`src/rtl/cpu_result_drain.sv`:
```
// Drains the cpu result stack (or a single trap code) onto a valid/ready record stream.
// Latency: first record valid 2 cycles after cpu_done (1 after a trap); 3 cycles between value records.
// Backpressure: out_ready low holds the registered record stable; nothing is popped until it is accepted.
module cpu_result_drain #(
    parameter int MAX_RESULTS = 8,
    parameter int COUNT_W     = 4
) (
    input  logic               clk,
    input  logic               reset,
    input  logic               cpu_done,
    input  logic [3:0]         trap,
    input  logic [63:0]        result,
    input  logic               result_empty,
    output logic               result_pop,
    output logic               out_valid,
    input  logic               out_ready,
    output logic [63:0]        out_data,
    output logic [1:0]         out_kind,
    output logic               out_last,
    output logic [COUNT_W-1:0] count,
    output logic               busy
);

    localparam logic [1:0] KIND_VALUE    = 2'd0;
    localparam logic [1:0] KIND_TRAP     = 2'd1;
    localparam logic [1:0] KIND_END      = 2'd2;
    localparam logic [1:0] KIND_OVERFLOW = 2'd3;
    localparam logic [COUNT_W-1:0] COUNT_MAX = COUNT_W'(MAX_RESULTS);

    typedef enum logic [2:0] {
        IDLE,
        CHECK,
        EMIT,
        POP,
        SETTLE,
        DONE
    } state_t;

    state_t state, state_nxt;
    logic   handshake;

    assign handshake = (state == EMIT) && out_ready;

    // Strobes decode straight from the async-reset state register, so reset kills them at once.
    always_comb begin
        state_nxt  = state;
        out_valid  = 1'b0;
        result_pop = 1'b0;
        busy       = 1'b1;
        case (state)
            IDLE: begin
                busy = 1'b0;
                if (trap != 4'd0) begin
                    state_nxt = EMIT;
                end else if (cpu_done) begin
                    state_nxt = CHECK;
                end
            end
            CHECK: state_nxt = EMIT;
            EMIT: begin
                out_valid = 1'b1;
                if (out_ready) begin
                    state_nxt = out_last ? DONE : POP;
                end
            end
            POP: begin
                result_pop = 1'b1;
                state_nxt  = SETTLE;
            end
            SETTLE: state_nxt = CHECK;
            DONE: busy = 1'b0;
            default: begin
                busy      = 1'b0;
                state_nxt = IDLE;
            end
        endcase
    end

    always_ff @(posedge clk or negedge reset) begin
        if (!reset) begin
            state <= IDLE;
        end else begin
            state <= state_nxt;
        end
    end

    always_ff @(posedge clk or negedge reset) begin
        if (!reset) begin
            out_data <= 64'd0;
            out_kind <= KIND_VALUE;
            out_last <= 1'b0;
            count    <= '0;
        end else begin
            if (state == IDLE && trap != 4'd0) begin
                out_data <= {60'd0, trap};
                out_kind <= KIND_TRAP;
                out_last <= 1'b1;
            end else if (state == CHECK) begin
                if (result_empty) begin
                    out_data <= {{(64-COUNT_W){1'b0}}, count};
                    out_kind <= KIND_END;
                    out_last <= 1'b1;
                end else if (count == COUNT_MAX) begin
                    out_data <= {{(64-COUNT_W){1'b0}}, count};
                    out_kind <= KIND_OVERFLOW;
                    out_last <= 1'b1;
                end else begin
                    out_data <= result;
                    out_kind <= KIND_VALUE;
                    out_last <= 1'b0;
                end
            end
            if (handshake && !out_last && count != COUNT_MAX) begin
                count <= count + COUNT_W'(1);
            end
        end
    end

endmodule

```
`config.mk`:
```
export PLATFORM = ihp-sg13g2
export DESIGN_NAME = cpu_result_drain
export DESIGN_NICKNAME = d
export VERILOG_FILES = /design/src/rtl/cpu_result_drain.sv
export SDC_FILE = /design/constraint.sdc
export NUM_CORES = 1
export LEC_CHECK = 0
export ABC_CLOCK_PERIOD_IN_PS = 1500
export BUFFER_PORTS_ARGS = -buffer_cell sg13g2_buf_2
export CORE_MARGIN = 22
export CORE_UTILIZATION = 49
export CTS_CLUSTER_DIAMETER = 50
export DETAILED_ROUTE_END_ITERATION = 6
export GPL_ROUTABILITY_DRIVEN = 0
export PLACE_DENSITY_LB_ADDON = 0.3
export SLEW_MARGIN = 20
export SYNTH_ARGS = -nofsm -noshare
export SYNTH_HDL_FRONTEND = slang
export SYNTH_SLANG_ARGS = --single-unit
```
`constraint.sdc`:
```
create_clock -name clk -period 1.5 [get_ports clk]
set_input_delay 0.225 -clock clk [delete_from_list [all_inputs] [get_ports clk]]
set_output_delay 0.225 -clock clk [all_outputs]
set_load 0.01 [all_outputs]
```
=== After elaboration in Yosys (flattened, before gate mapping) ===
Index checks and enable logic that the tools add are counted.

* $add $sub $neg: 1
* Equal/unequal tests: 9
* Muxes and demuxes: 20
* Bitwise logic cells: 1
* Reductions and logical operators: 10

{| class="wikitable"
|+ Operators with widths
! kind !! count
|-
| two-way mux 64 bit || 4
|-
| case mux 3 bit (6 select lines) || 1
|-
| two-way mux 3 bit || 4
|-
| two-way mux 2 bit || 4
|-
| two-way mux 1 bit || 7
|-
| == test 3 x 2 -> 1 bit (second input constant) || 2
|-
| == test 3 bit (second input constant) || 2
|-
| adder 4 x 1 -> 4 bit (second input constant) || 1
|-
| == test 4 bit (second input constant) || 1
|-
| logical AND 1 bit || 4
|-
| != test 4 bit (second input constant) || 1
|-
| nonzero test 4 bit || 1
|-
| OR reduction 4 bit || 1
|-
| == test 3 x 1 -> 1 bit (second input constant) || 1
|-
| logical NOT 3 bit || 1
|-
| != test 3 x 2 -> 1 bit (second input constant) || 1
|-
| AND reduction 3 bit || 1
|-
| != test 2 bit (second input constant) || 1
|-
| nonzero test 2 bit || 1
|-
| logical NOT 1 bit || 1
|-
| inverter 1 bit || 1
|}

* Flip-flop bits (word level): 74
* Input port bits: 73
* Output and inout port bits: 74
* Word-level logic and storage cells: 46

=== Logic depth before layout (Yosys ltp) ===
Gate-level depths: netlist of the first run.

* Depth in word-level cells: 5
* Mapped depth: 8
* Mapped depth without buffers: 4

=== Worst setup path before layout of the first run ===
OpenSTA, ideal clock, no wires.

* Path type: input to register
* Start: in trap[3]
* End: reg out_data[3]
* Library setup time: 119 ps
* Data arrival time: 963 ps
* Data required time: 1,381 ps
* Slack: 418 ps
* Cell stages on the path: 5
* Buffers on the path: 1
* Cell sequence: or4_1 -> buf_4 -> a221oi_1 -> a221oi_1 -> a21o_1

* Cells in the longest elaborated chain, start to end: 3
* Elaborated cells between the ends (all ways): 4

{| class="wikitable"
|+ Ends and longest elaborated chain
! item !! line !! RTL
|-
| start, declared || 11 || <nowiki>input logic [3:0] trap,</nowiki>
|-
| nonzero test 4 bit || 94 || <nowiki>if (state == IDLE && trap != 4'd0) begin</nowiki>
|-
| logical AND 1 bit || 94 ||
|-
| two-way mux 64 bit / nonzero test 2 bit (equally long branches) || - ||
|-
| end signal, assigned || 95 || <nowiki>out_data <= {60'd0, trap};</nowiki>
|-
| end signal, assigned || 100 || <nowiki>out_data <= {{(64-COUNT_W){1'b0}}, count};</nowiki>
|-
| end signal, assigned || 104 || <nowiki>out_data <= {{(64-COUNT_W){1'b0}}, count};</nowiki>
|-
| end, declared || 17 || <nowiki>output logic [63:0] out_data,</nowiki>
|}

Several ways; a longest one is shown, not always the timed one.
A chain may end at the register's enable or synchronous reset.

=== Final worst setup path of the first run ===
* Start: reg state[1]
* End: reg out_data[62]

* Cells in the longest elaborated chain, start to end: 3
* Elaborated cells between the ends (all ways): 5

{| class="wikitable"
|+ Ends and longest elaborated chain
! item !! line !! RTL
|-
| start, declared || 39 || <nowiki>state_t state, state_nxt;</nowiki>
|-
| start signal, assigned || 83 || <nowiki>state <= state_nxt;</nowiki>
|-
| logical NOT 3 bit || 94 ||
|-
| logical AND 1 bit || 94 ||
|-
| two-way mux 64 bit / nonzero test 2 bit (equally long branches) || - ||
|}

Several ways; a longest one is shown, not always the timed one.

==> summary.txt, run 1 <==
Critical path
  – CP max-delay cell: dfrbpq_1
  – Endpoint class of the critical path: flip-flop
  – Critical path, cell by cell: nor2_1 > nand3_1 > buf_2 > buf_1 > o21ai_1
  – Crit-path max FO: 8
  – Data required, critical path: 1.69 ns
  – CP Class: reg2reg
  – Arr. time, crit path: 1.42 ns
  – Critical path's largest stage delay: approximately 0.23 ns
  – CP Launch Type: flip-flop

Logic synthesis
  – Combinational family with the most area after synthesis: compound AO/OA/AOI/OAI gates
  – Sequential share of the synthesized area: 62.7%
  – Simple-gate share of the synthesized area: between 10% and 20%
  – Main synth FF type: dfrbpq_1
  – Count leader, synth: dfrbpq_1
  – Yosys warnings: 1
  – Syn Inst Count: 345
  – Commonest cells post-synth: dfrbpq_1 (74), nand2_1 (71), inv_1 (70)
  – Post-synthesis xor/xnor area fraction: roughly 1.3%
  – Synth unique cells: 24
  – Post-synthesis average cell area: about 17 µm²
  – Synth Cell Area: 5790 µm²
  – FF+latch count, synth: 74
  – Top-area cell type share of the netlist area: 62.7%
  – Top cells by area, synth: dfrbpq_1 (63%), o21ai_1 (10%), nand2_1 (8.9%)
  – Post-synthesis mux area share: 0%
  – Yosys top cell by area: dfrbpq_1
  – Post-synth net total: 418
  – Compound-Gate Fraction of Synth Area: a little over an eighth

Placed design
  – Post-place setup slack: 0.167 ns
  – # port buffers: 146
  – Hpwl dp: 10900 µm
  – Post-DP Area: about 7200 µm²

Global route
  – Largest net degree at the start of global routing: 17
  – Initial antenna violation count: 0
  – Vias in the first global route: 2968
  – First-pass GRT wire length: 19900 µm
  – GRT Total Usage: 7.82%
  – Grt total ovfl: 0

Timing
  – Tmin final: about 1.2 ns
  – Least-Margin Pin Slew: around 0.42 ns
  – RSZ-0062 raised after global routing: false
  – Crit share post-route: roughly 80%
  – Setup-failing EPs final: 0
  – Max-fanout violation count: 1
  – Final Max Slew Viols: 0
  – Worst Setup Slack, final: 0.264 ns
  – Fin. Hold Viols: 0
  – Layout Skew: 0.00322 ns
  – Fmax: 809 MHz
  – Final setup TNS: 0 ns
  – Slew margin rel.: about 83%

Routing
  – Via count: 2752
  – Initial drt markers: roughly 140
  – DRC viols: 0
  – Routed WL per cell: about 25 µm
  – Drt total wl: 13200 µm
  – Drt pass-1 iters: 4
  – Final antenna-violating net count: 0
  – Via density: 5.12

Outcome
  – Outcome: complete, but fails checks
  – Failing checks: fanout limit

Finish
  – Final antenna diode count: 0
  – Final instance area: 7640 µm²
  – Final nets: 606
  – Synth-to-Final Area Change: 32.1%
  – Share of cells above drive strength 1: 31.5%
  – Final core utilization: between 60% and 70%

CTS
  – Latest clock arrival within the worst-skew pair: 0.33 ns
  – Clock slew at reported path FFs: 0.03 ns
  – CTS Hold Buffers Added: 0
  – Clock tree buffer depth: 2
  – Cts repair resizes: 0
  – Htree depth: 4
  – CTS Root Cell: buf_4
  – CTS tree: built
  – Setup bufs post-CTS: 0
  – Total CTS buffers: 17
  – Clock sinks: 74

Floorplanning
  – Total core area: 11500 µm²
  – Ports: 147
  – Tap Count: 0
  – Die Ht: around 150 µm
  – Die span in x: 153 µm
  – Initial Utilization: 50.4%
  – Die area: 23300 µm²
  – Std cell rows: 28

Power and ir drop
  – Leakage power: 288 nW
  – Max VDD drop: 19300 µV
  – PD cells: around 860 nW/µm²

Flow run
  – Max Cap Viol: 0

Worst hold path
  – Min-delay worst type: in2reg
[path summary, 6_finish.rpt]
check                      cells past startpoint  slack, ns         start            to
max in group asynchronous                      3       0.97         reset  out_data[16]
hold / removal                                 3       0.07    result[54]  out_data[54]
setup / recovery                               5       0.26      state[1]  out_data[62]
min in group asynchronous                      2       0.22         reset      state[1]
hold reg to reg                                2       0.28  out_data[38]  out_data[38]
setup reg to reg                               5       0.26      state[1]  out_data[62]
[sequential cells by signal (all words and copies together) (netlist names)]
signal,flops
out_data,64
count,4
out_kind,2
out_last,1
state,3
[critical path, delay by kind of cell, from the launching register on]
family	cells	cell delay, ns
buffers and inverters	2	0.30
DFF	1	0.23
AOI/OAI and AO/OA	1	0.13
and+or+nand+nor	2	0.43
[cell type report]
type	instances	area (µm²)
Clock buffer	17	392
Clock inverter	6	32.7
Fill cell	593	3840
Inverter	70	381
Multi-Input combinational cell	183	1580
Sequential cell	74	3630
Timing Repair Buffer	187	1630
[power breakdown]
group	switching (W)	internal, W
logic	0.000870	0.000643
registers	0.000232	0.00351
clock network	0.000507	0.000814
[kinds of logic after synthesis]
logic type	after synthesis
AND/OR/NAND/NOR	97
buffers and inverters	88
AO/OA/AOI/OAI	81
flip-flops	74
XOR/XNOR	5
[cell usage in the layout, fill, tap and decap left out]
cell / n
dfrbpq_1: 74
nor2_1: 11
nand2_1: 71
and2_1: 2
nand2b_1: 1
xnor2_1: 5
o21ai_1: 66
a221oi_1: 2
buf_2: 151
buf_4: 1
buf_8: 16
buf_1: 36
nor2b_1: 4
or4_1: 1
inv_1: 76
a21oi_1: 6
nor3_1: 1
nand4_1: 1
or3_2: 1
nand3b_1: 1
a21o_1: 1
a22oi_1: 6
nor4_1: 1
nand3_1: 2
[routing by layer]
| metal | routed length [µm] | global-route usage (%) | vias up |
|---|---|---|---|
| Metal1 | - | - | 1515 |
| Metal2 | 6990 | 19.8 | 1207 |
| Metal3 | 5940 | 12.3 | 30 |
| Metal4 | 225 | 0 | 0 |
| Metal5 | 0 | 0 | - |
[stage by stage]
stage / power [W] / hold slack (ns) / instances
2_1_floorplan: 0.00456 / 0.287 / 345
3_3_place_gp: 0.00526 / 0.270 / 514
3_5_place_dp: 0.00531 / 0.275 / 514
4_1_cts: 0.00664 / 0.0530 / 537
5_1_grt: 0.00690 / 0.0392 / 537
6_report: 0.00657 / 0.0663 / 537
Note: power is estimated with default switching activity, not from simulation.
==> run 2, diff against run 1 <==
--- a/config.mk
+++ b/config.mk
@@ -5,7 +5,7 @@
 export SDC_FILE = /design/constraint.sdc
 export NUM_CORES = 1
 export LEC_CHECK = 0
-export ABC_CLOCK_PERIOD_IN_PS = 1500
+export ABC_CLOCK_PERIOD_IN_PS = 1200
 export BUFFER_PORTS_ARGS = -buffer_cell sg13g2_buf_2
 export CORE_MARGIN = 22
 export CORE_UTILIZATION = 49
==> constraint.sdc (replaced) <==
create_clock -name clk -period 1.2 [get_ports clk]
set_input_delay 0.18 -clock clk [delete_from_list [all_inputs] [get_ports clk]]
set_output_delay 0.18 -clock clk [all_outputs]
set_load 0.01 [all_outputs]
==> run 2 against run 1 <==
Clock skew hardly changed. The run still ends with fanout limit unresolved. Die area unchanged. Register-to-register slack got worse by 0.16 ns. Flip-flop and latch count did not move. Largest cell class unchanged. Non-clock buffer count up 10. Clock-buffer cell count did not move. Critical path type is now reg2out.
==> summary.txt, run 2 (synthesis gave the netlist of run 1 again) <==
Timing
  – Fmax: 879 MHz
  – Max-fanout violation count: 1 (unchanged)
  – Layout Skew: 0.00337 ns (was 0.00322 ns)
  – Hold slack: 0.0243 ns (was 0.0663 ns)
  – Setup-failing EPs final: 0 (unchanged)
  – Slew margin rel.: 90.6% (was 83.3%)
  – Tmin final: 1.14 ns
  – Fin. Hold Viols: 0 (unchanged)
  – Least-Margin Pin Slew: 0.236 ns (was 0.418 ns)
  – Final Max Slew Viols: 0 (unchanged)
  – RSZ-0062 raised after global routing: true (was false)
  – Crit share post-route: 94.8%

Critical path
  – CP Launch Type: flip-flop (unchanged)
  – Crit path max-delay family: simple AND/OR/NAND/NOR gates (unchanged)
  – Data required, critical path: 1.02 ns (was 1.69 ns)
  – Reg-to-reg critical path startpoint: state[1] (unchanged)
  – Endpoint class of the critical path: output port (was flip-flop)
  – Arr. time, crit path: 0.96 ns (was 1.42 ns)
  – Crit path from: state[2] (was state[1])
  – Critical path's largest stage delay: 0.23 ns (about the same)
  – Critical path, cell by cell: nand2b_2 > nor2_1 > buf_2 (was nor2_1 > nand3_1 > buf_2 > buf_1 > o21ai_1)
  – Crit-path max FO: 6 (was 8)
  – WP buf/inv: 1 (was 2)
  – CP Class: reg2out (was reg2reg)
  – CP max-delay cell: dfrbpq_1 (unchanged)

Floorplanning
  – Die span in x: 153 µm (unchanged)
  – Tap Count: 0 (unchanged)
  – Die Ht: 153 µm (unchanged)
  – Die area: 23300 µm² (unchanged)
  – Ports: 147 (unchanged)
  – Initial Utilization: 50.4% (unchanged)
  – Total core area: 11500 µm² (unchanged)
  – Std cell rows: 28 (unchanged)

Global route
  – First-pass GRT wire length: 20800 µm (was 19900 µm)
  – GRT Total Usage: 8.03% (was 7.82%)
  – Vias in the first global route: 3036 (was 2968)
  – Initial antenna violation count: 0 (unchanged)
  – Grt total ovfl: 0 (unchanged)
  – Largest net degree at the start of global routing: 17 (unchanged)

Finish
  – Regs by FF count: out_data x64, count x4, state x3 (unchanged)
  – Most common cell after layout, fill and taps aside: buf_2 (unchanged)
  – Most flop-heavy register: out_data (unchanged)
  – Largest register FFs: 64 (unchanged)
  – Commonest non-fill, non-tap cells in the layout: buf_2 (159), inv_1 (76), dfrbpq_1 (73) (was buf_2 (151), inv_1 (76), dfrbpq_1 (74))
  – Synth-to-Final Area Change: 34.7% (was 32.1%)
  – Final nets: 616 (was 606)
  – Share of cells above drive strength 1: 33.5% (was 31.5%)
  – Final antenna diode count: 0 (unchanged)
  – Final non-filler cell total: 547 (was 537)

Placed design
  – Hpwl dp: 11300 µm (was 10900 µm)
  – Placed cells: 521 (was 514)
  – # port buffers: 146 (unchanged)

Routing
  – Drt total wl: 13600 µm (was 13200 µm)
  – Via density: 5.21 (was 5.12)
  – Via count: 2852 (was 2752)
  – DRC viols: 0 (unchanged)
  – Final antenna-violating net count: 0 (unchanged)
  – Routed WL per cell: 24.9 µm (was 24.5 µm)
  – Drt pass-1 iters: 4 (unchanged)
  – Initial drt markers: 132 (was 142)

Power and ir drop
  – Leakage power: 278 nW (was 288 nW)
  – PD cells: 1070 nW/µm² (was 860 nW/µm²)
  – Total Power: 0.00835 W (was 0.00657 W)
  – Max VDD drop: 37400 µV (was 19300 µV)

CTS
  – Latest clock arrival within the worst-skew pair: 0.33 ns (about the same)
  – Htree depth: 4 (unchanged)
  – Total CTS buffers: 17 (unchanged)
  – Clock tree buffer depth: 2 (unchanged)
  – Clock slew at reported path FFs: 0.03 ns (about the same)
  – CTS Root Cell: buf_4 (unchanged)
  – CTS tree: built (unchanged)
  – Clock sinks: 74 (unchanged)

Worst hold path
  – Hold_sp: result[38] (was result[54])
  – Min-delay worst type: in2reg (unchanged)

Outcome
  – Outcome: complete, but fails checks (unchanged)
  – Failing checks: fanout limit (unchanged)

Flow run
  – Max Cap Viol: 0 (unchanged)
run 2: changes by cell type in the layout (fill, tap and decap cells not counted), sizes merged:
cell / previous run / this run
dlygate4sd3: 0 / 2
buf: 204 / 212
run 2: cell type report:
type / count / area (µm²)
sequential: 74 / 3630
multi-input combinational: 183 / 1590
fill: 590 / 3690
clock inverter: 6 / 32.7
timing repair buffer: 197 / 1770
clock buffer: 17 / 392
inverter: 70 / 381
run 2: where the power goes:
group / switching, W / internal [W] / total, W
combinational: 0.00116 / 0.000886 / 0.00205
clock: 0.000628 / 0.00102 / 0.00165
sequential: 0.000266 / 0.00439 / 0.00465
run 2: metrics by stage:
| stage | cell area (µm²) | setup TNS (ns) | setup slack, ns | util [%] |
|---|---|---|---|---|
| CTS | 7730 | 0 | 0.0252 | 67.4 |
| global route | 7790 | -0.0224 | -0.0224 | 67.9 |
| global placement | 7300 | 0 | 0.0117 | 63.6 |
| floorplan | 5790 | 0 | 0.163 | - |
| detailed placement | 7310 | -1.04 | -0.120 | 63.7 |
| finish | 7790 | 0 | 0.0623 | 67.9 |
run 2: path summary, 6_finish.rpt:
check                                to  slack, ns  cells after the start
max                           out_valid       0.06                      3
min                        out_data[38]       0.02                      3
max reg2reg                out_data[41]       0.10                      5
min reg2reg                 out_data[9]       0.28                      2
max in group asynchronous  out_data[51]       0.73                      3
min in group asynchronous  out_data[19]       0.10                      1
run 2: routing by layer:
metal	GRT usage [%]	vias to the layer above	routed length, µm
Metal3	13.0	44	6220
Metal2	20.0	1273	7250
Metal1	-	1535	-
Metal4	0	0	171
Metal5	0	-	0
run 2: timing repair:
item / in CTS / in global routing
hold buffers: 0 / 2
endpoints found under the setup margin: 0 / 19
hold endpoints to repair: 0 / 2
resized for setup: 0 / 6
setup buffers: 0 / 1
run 2: tightest hold or removal path: stages:
cell	delay [ns]
buf_2	0.06
inv_1	0.03
o21ai_1	0.05
==> run 3, diff against run 2 <==
--- a/config.mk
+++ b/config.mk
@@ -7,8 +7,10 @@
 export LEC_CHECK = 0
 export ABC_CLOCK_PERIOD_IN_PS = 1200
 export BUFFER_PORTS_ARGS = -buffer_cell sg13g2_buf_2
-export CORE_MARGIN = 22
-export CORE_UTILIZATION = 49
+export CELL_PAD_IN_SITES_DETAIL_PLACEMENT = 2
+export CELL_PAD_IN_SITES_GLOBAL_PLACEMENT = 2
+export CORE_MARGIN = 25
+export CORE_UTILIZATION = 30
 export CTS_CLUSTER_DIAMETER = 50
 export DETAILED_ROUTE_END_ITERATION = 6
 export GPL_ROUTABILITY_DRIVEN = 0
==> run 3 against run 2 <==
The run still ends with fanout limit unresolved. Final area up 1.7%. Sequential power about the same. Via count grew 1.5%. Critical endpoint is now busy.
==> summary.txt, run 3 (synthesis gave the netlist of run 1 again) <==
CTS
  – Clock tree buffer depth: 2 (unchanged)
  – Total CTS buffers: 17 (unchanged)
  – CTS Root Cell: buf_4 (unchanged)
  – Clock slew at reported path FFs: 0.03 ns (about the same)
  – CTS tree: built (unchanged)
  – Latest clock arrival within the worst-skew pair: 0.33 ns (about the same)
  – Htree depth: 4 (unchanged)
  – Clock sinks: 74 (unchanged)

Critical path
  – Critical path's largest stage delay: 0.22 ns (was 0.23 ns)
  – Endpoint class of the critical path: output port (unchanged)
  – CP max-delay cell: dfrbpq_2 (was dfrbpq_1)
  – Arr. time, crit path: 0.94 ns (was 0.96 ns)
  – Most used cell along the critical path: buf_2
  – CP Class: reg2out (unchanged)
  – Crit-path max FO: 7 (was 6)
  – CP Launch Type: flip-flop (unchanged)
  – Data required, critical path: 1.02 ns (about the same)
  – Critical path, cell by cell: buf_2 > nor2_1 > xnor2_1 > buf_2 (was nand2b_2 > nor2_1 > buf_2)

Timing
  – Tmin final: 1.12 ns (was 1.14 ns)
  – Slew margin rel.: 91.0% (was 90.6%)
  – Crit share post-route: 93.6% (was 94.8%)
  – Fmax: 890 MHz (was 879 MHz)
  – RSZ-0062 raised after global routing: false (was true)
  – Max-fanout violation count: 1 (unchanged)
  – Least-Margin Pin Slew: 0.227 ns (was 0.236 ns)
  – Fin. Hold Viols: 0 (unchanged)
  – Setup-failing EPs final: 0 (unchanged)
  – Final setup TNS: 0 ns (unchanged)
  – Final Max Slew Viols: 0 (unchanged)
  – Layout Skew: 0.00380 ns (was 0.00337 ns)

Power and ir drop
  – PD cells: 1090 nW/µm² (was 1070 nW/µm²)
  – Leakage power: 712 nW (was 278 nW)
  – Sw frac: 25.6% (was 24.7%)
  – P_sw: 0.00220 W (was 0.00206 W)
  – Power Internal: 0.00640 W (was 0.00629 W)
  – Combinational fraction of design power: 25.8% (was 24.6%)
  – Total Power: 0.00860 W (was 0.00835 W)
  – Clock power frac: 19.8% (was 19.7%)
  – Max VDD drop: 16900 µV (was 37400 µV)
  – Part of the power in registers: 54.4% (was 55.7%)

Routing
  – Routed WL per cell: 29.9 µm (was 24.9 µm)
  – Via density: 5.21 (about the same)
  – Drt pass-1 iters: 4 (unchanged)
  – Final antenna-violating net count: 0 (unchanged)
  – Initial drt markers: 116 (was 132)
  – Drt total wl: 16600 µm (was 13600 µm)
  – DRC viols: 0 (unchanged)
  – Via count: 2894 (was 2852)

Global route
  – Largest net degree at the start of global routing: 17 (unchanged)
  – GRT Total Usage: 6.20% (was 8.03%)
  – Initial antenna violation count: 0 (unchanged)
  – First-pass GRT wire length: 24500 µm (was 20800 µm)
  – Grt total ovfl: 0 (unchanged)
  – Vias in the first global route: 3355 (was 3036)

Finish
  – Final non-filler cell total: 555 (was 547)
  – Final nets: 624 (was 616)
  – Most flop-heavy register: out_data (unchanged)
  – Share of cells above drive strength 1: 34.6% (was 33.5%)
  – Final core utilization: 42.1% (was 67.9%)
  – Final antenna diode count: 0 (unchanged)
  – Most common cell after layout, fill and taps aside: buf_2 (unchanged)
  – Footprint of the multi-input gates: 1590 µm² (about the same)
  – Storage element area: 3630 µm² (about the same)
  – Largest register FFs: 64 (unchanged)
  – Regs by FF count: out_data x64, count x4, state x3 (unchanged)
  – Commonest non-fill, non-tap cells in the layout: buf_2 (160), inv_1 (76), nand2_1 (71), dfrbpq_1 (71), o21ai_1 (66) (was buf_2 (159), inv_1 (76), dfrbpq_1 (73))
  – Synth-to-Final Area Change: 36.9% (was 34.7%)
  – FILL cells: 1282 (was 590)

Floorplanning
  – Std cell rows: 36 (was 28)
  – Total core area: 18800 µm² (was 11500 µm²)
  – Tap Count: 0 (unchanged)
  – Die span in x: 189 µm (was 153 µm)
  – Initial Utilization: 30.8% (was 50.4%)
  – Ports: 147 (unchanged)
  – Die Ht: 189 µm (was 153 µm)
  – Die area: 35700 µm² (was 23300 µm²)

Flow run
  – Max Cap Viol: 0 (unchanged)

Placed design
  – Placed cells: 524 (was 521)
  – # port buffers: 146 (unchanged)
  – Hpwl dp: 13900 µm (was 11300 µm)

Outcome
  – Failing checks: fanout limit (unchanged)
  – Outcome: complete, but fails checks (unchanged)

Worst hold path
  – Min-delay worst type: in2reg (unchanged)
==> run 3: worst paths after layout <==
| path | start | to | slack (ns) | cells after the start |
|---|---|---|---|---|
| worst max-delay path | state[0] | busy | 0.08 | 4 |
| worst min register to register | out_data[4] | out_data[4] | 0.29 | 2 |
| min in group asynchronous | reset | out_data[39] | 0.06 | 1 |
| max in group asynchronous | reset | out_data[23] | 0.68 | 3 |
| worst max register to register | count[0] | out_data[60] | 0.10 | 7 |
| worst min-delay path | result[39] | out_data[39] | 0.02 | 3 |
==> run 3: metrics by stage <==
step                      worst slack, ns  hold WS [ns]  cell area, µm²
final                              0.0766        0.0235            7920
after global routing              0.00520       0.00370            7920
after CTS                          0.0154       0.00912            7820
after detailed placement          -0.0699         0.276            7380
after global placement            -0.0281         0.271            7380
after floorplan                     0.163         0.276            5790
==> run 3: layout make-up <==
type,instances,share of cell area (%)
clock buffer,17,4.95
clock inverter,6,0.412
inverter,70,4.81
multi-input combinational,183,20.1
sequential,74,45.8
timing repair buffer,205,23.9
==> run 3: power by group through the flow <==
stage / clock network, W / logic (W) / registers [W]
floorplan: 0 / 0.000904 / 0.00479
finish: 0.00171 / 0.00222 / 0.00468
CTS: 0.00175 / 0.00225 / 0.00468
global placement: 0 / 0.00216 / 0.00469
global route: 0.00185 / 0.00248 / 0.00474
detailed placement: 0 / 0.00223 / 0.00471
==> run 3: metal layers <==
metal	routed length, µm	track usage [%]	up-vias
Metal3	7860	10.6	8
Metal4	36	0	0
Metal1	-	-	1546
Metal5	0	0	-
Metal2	8680	14.6	1340
==> run 3: repair_timing <==
item | CTS | global route
hold endpoints to repair | 0 | 3
setup endpoints to repair | 10 | 33
gates resized for setup | 4 | 6
gates cloned | 0 | 0
hold buffers | 0 | 3
setup buffers | 0 | 5
pin swaps | 1 | 0
==> run 3: worst max-delay path: cells and delay by family (launching register included) <==
kind / cells / cell delay [ns]
flip-flops: 1 / 0.22
buffers and inverters: 2 / 0.22
XOR/XNOR: 1 / 0.10
AND/OR/NAND/NOR: 1 / 0.08
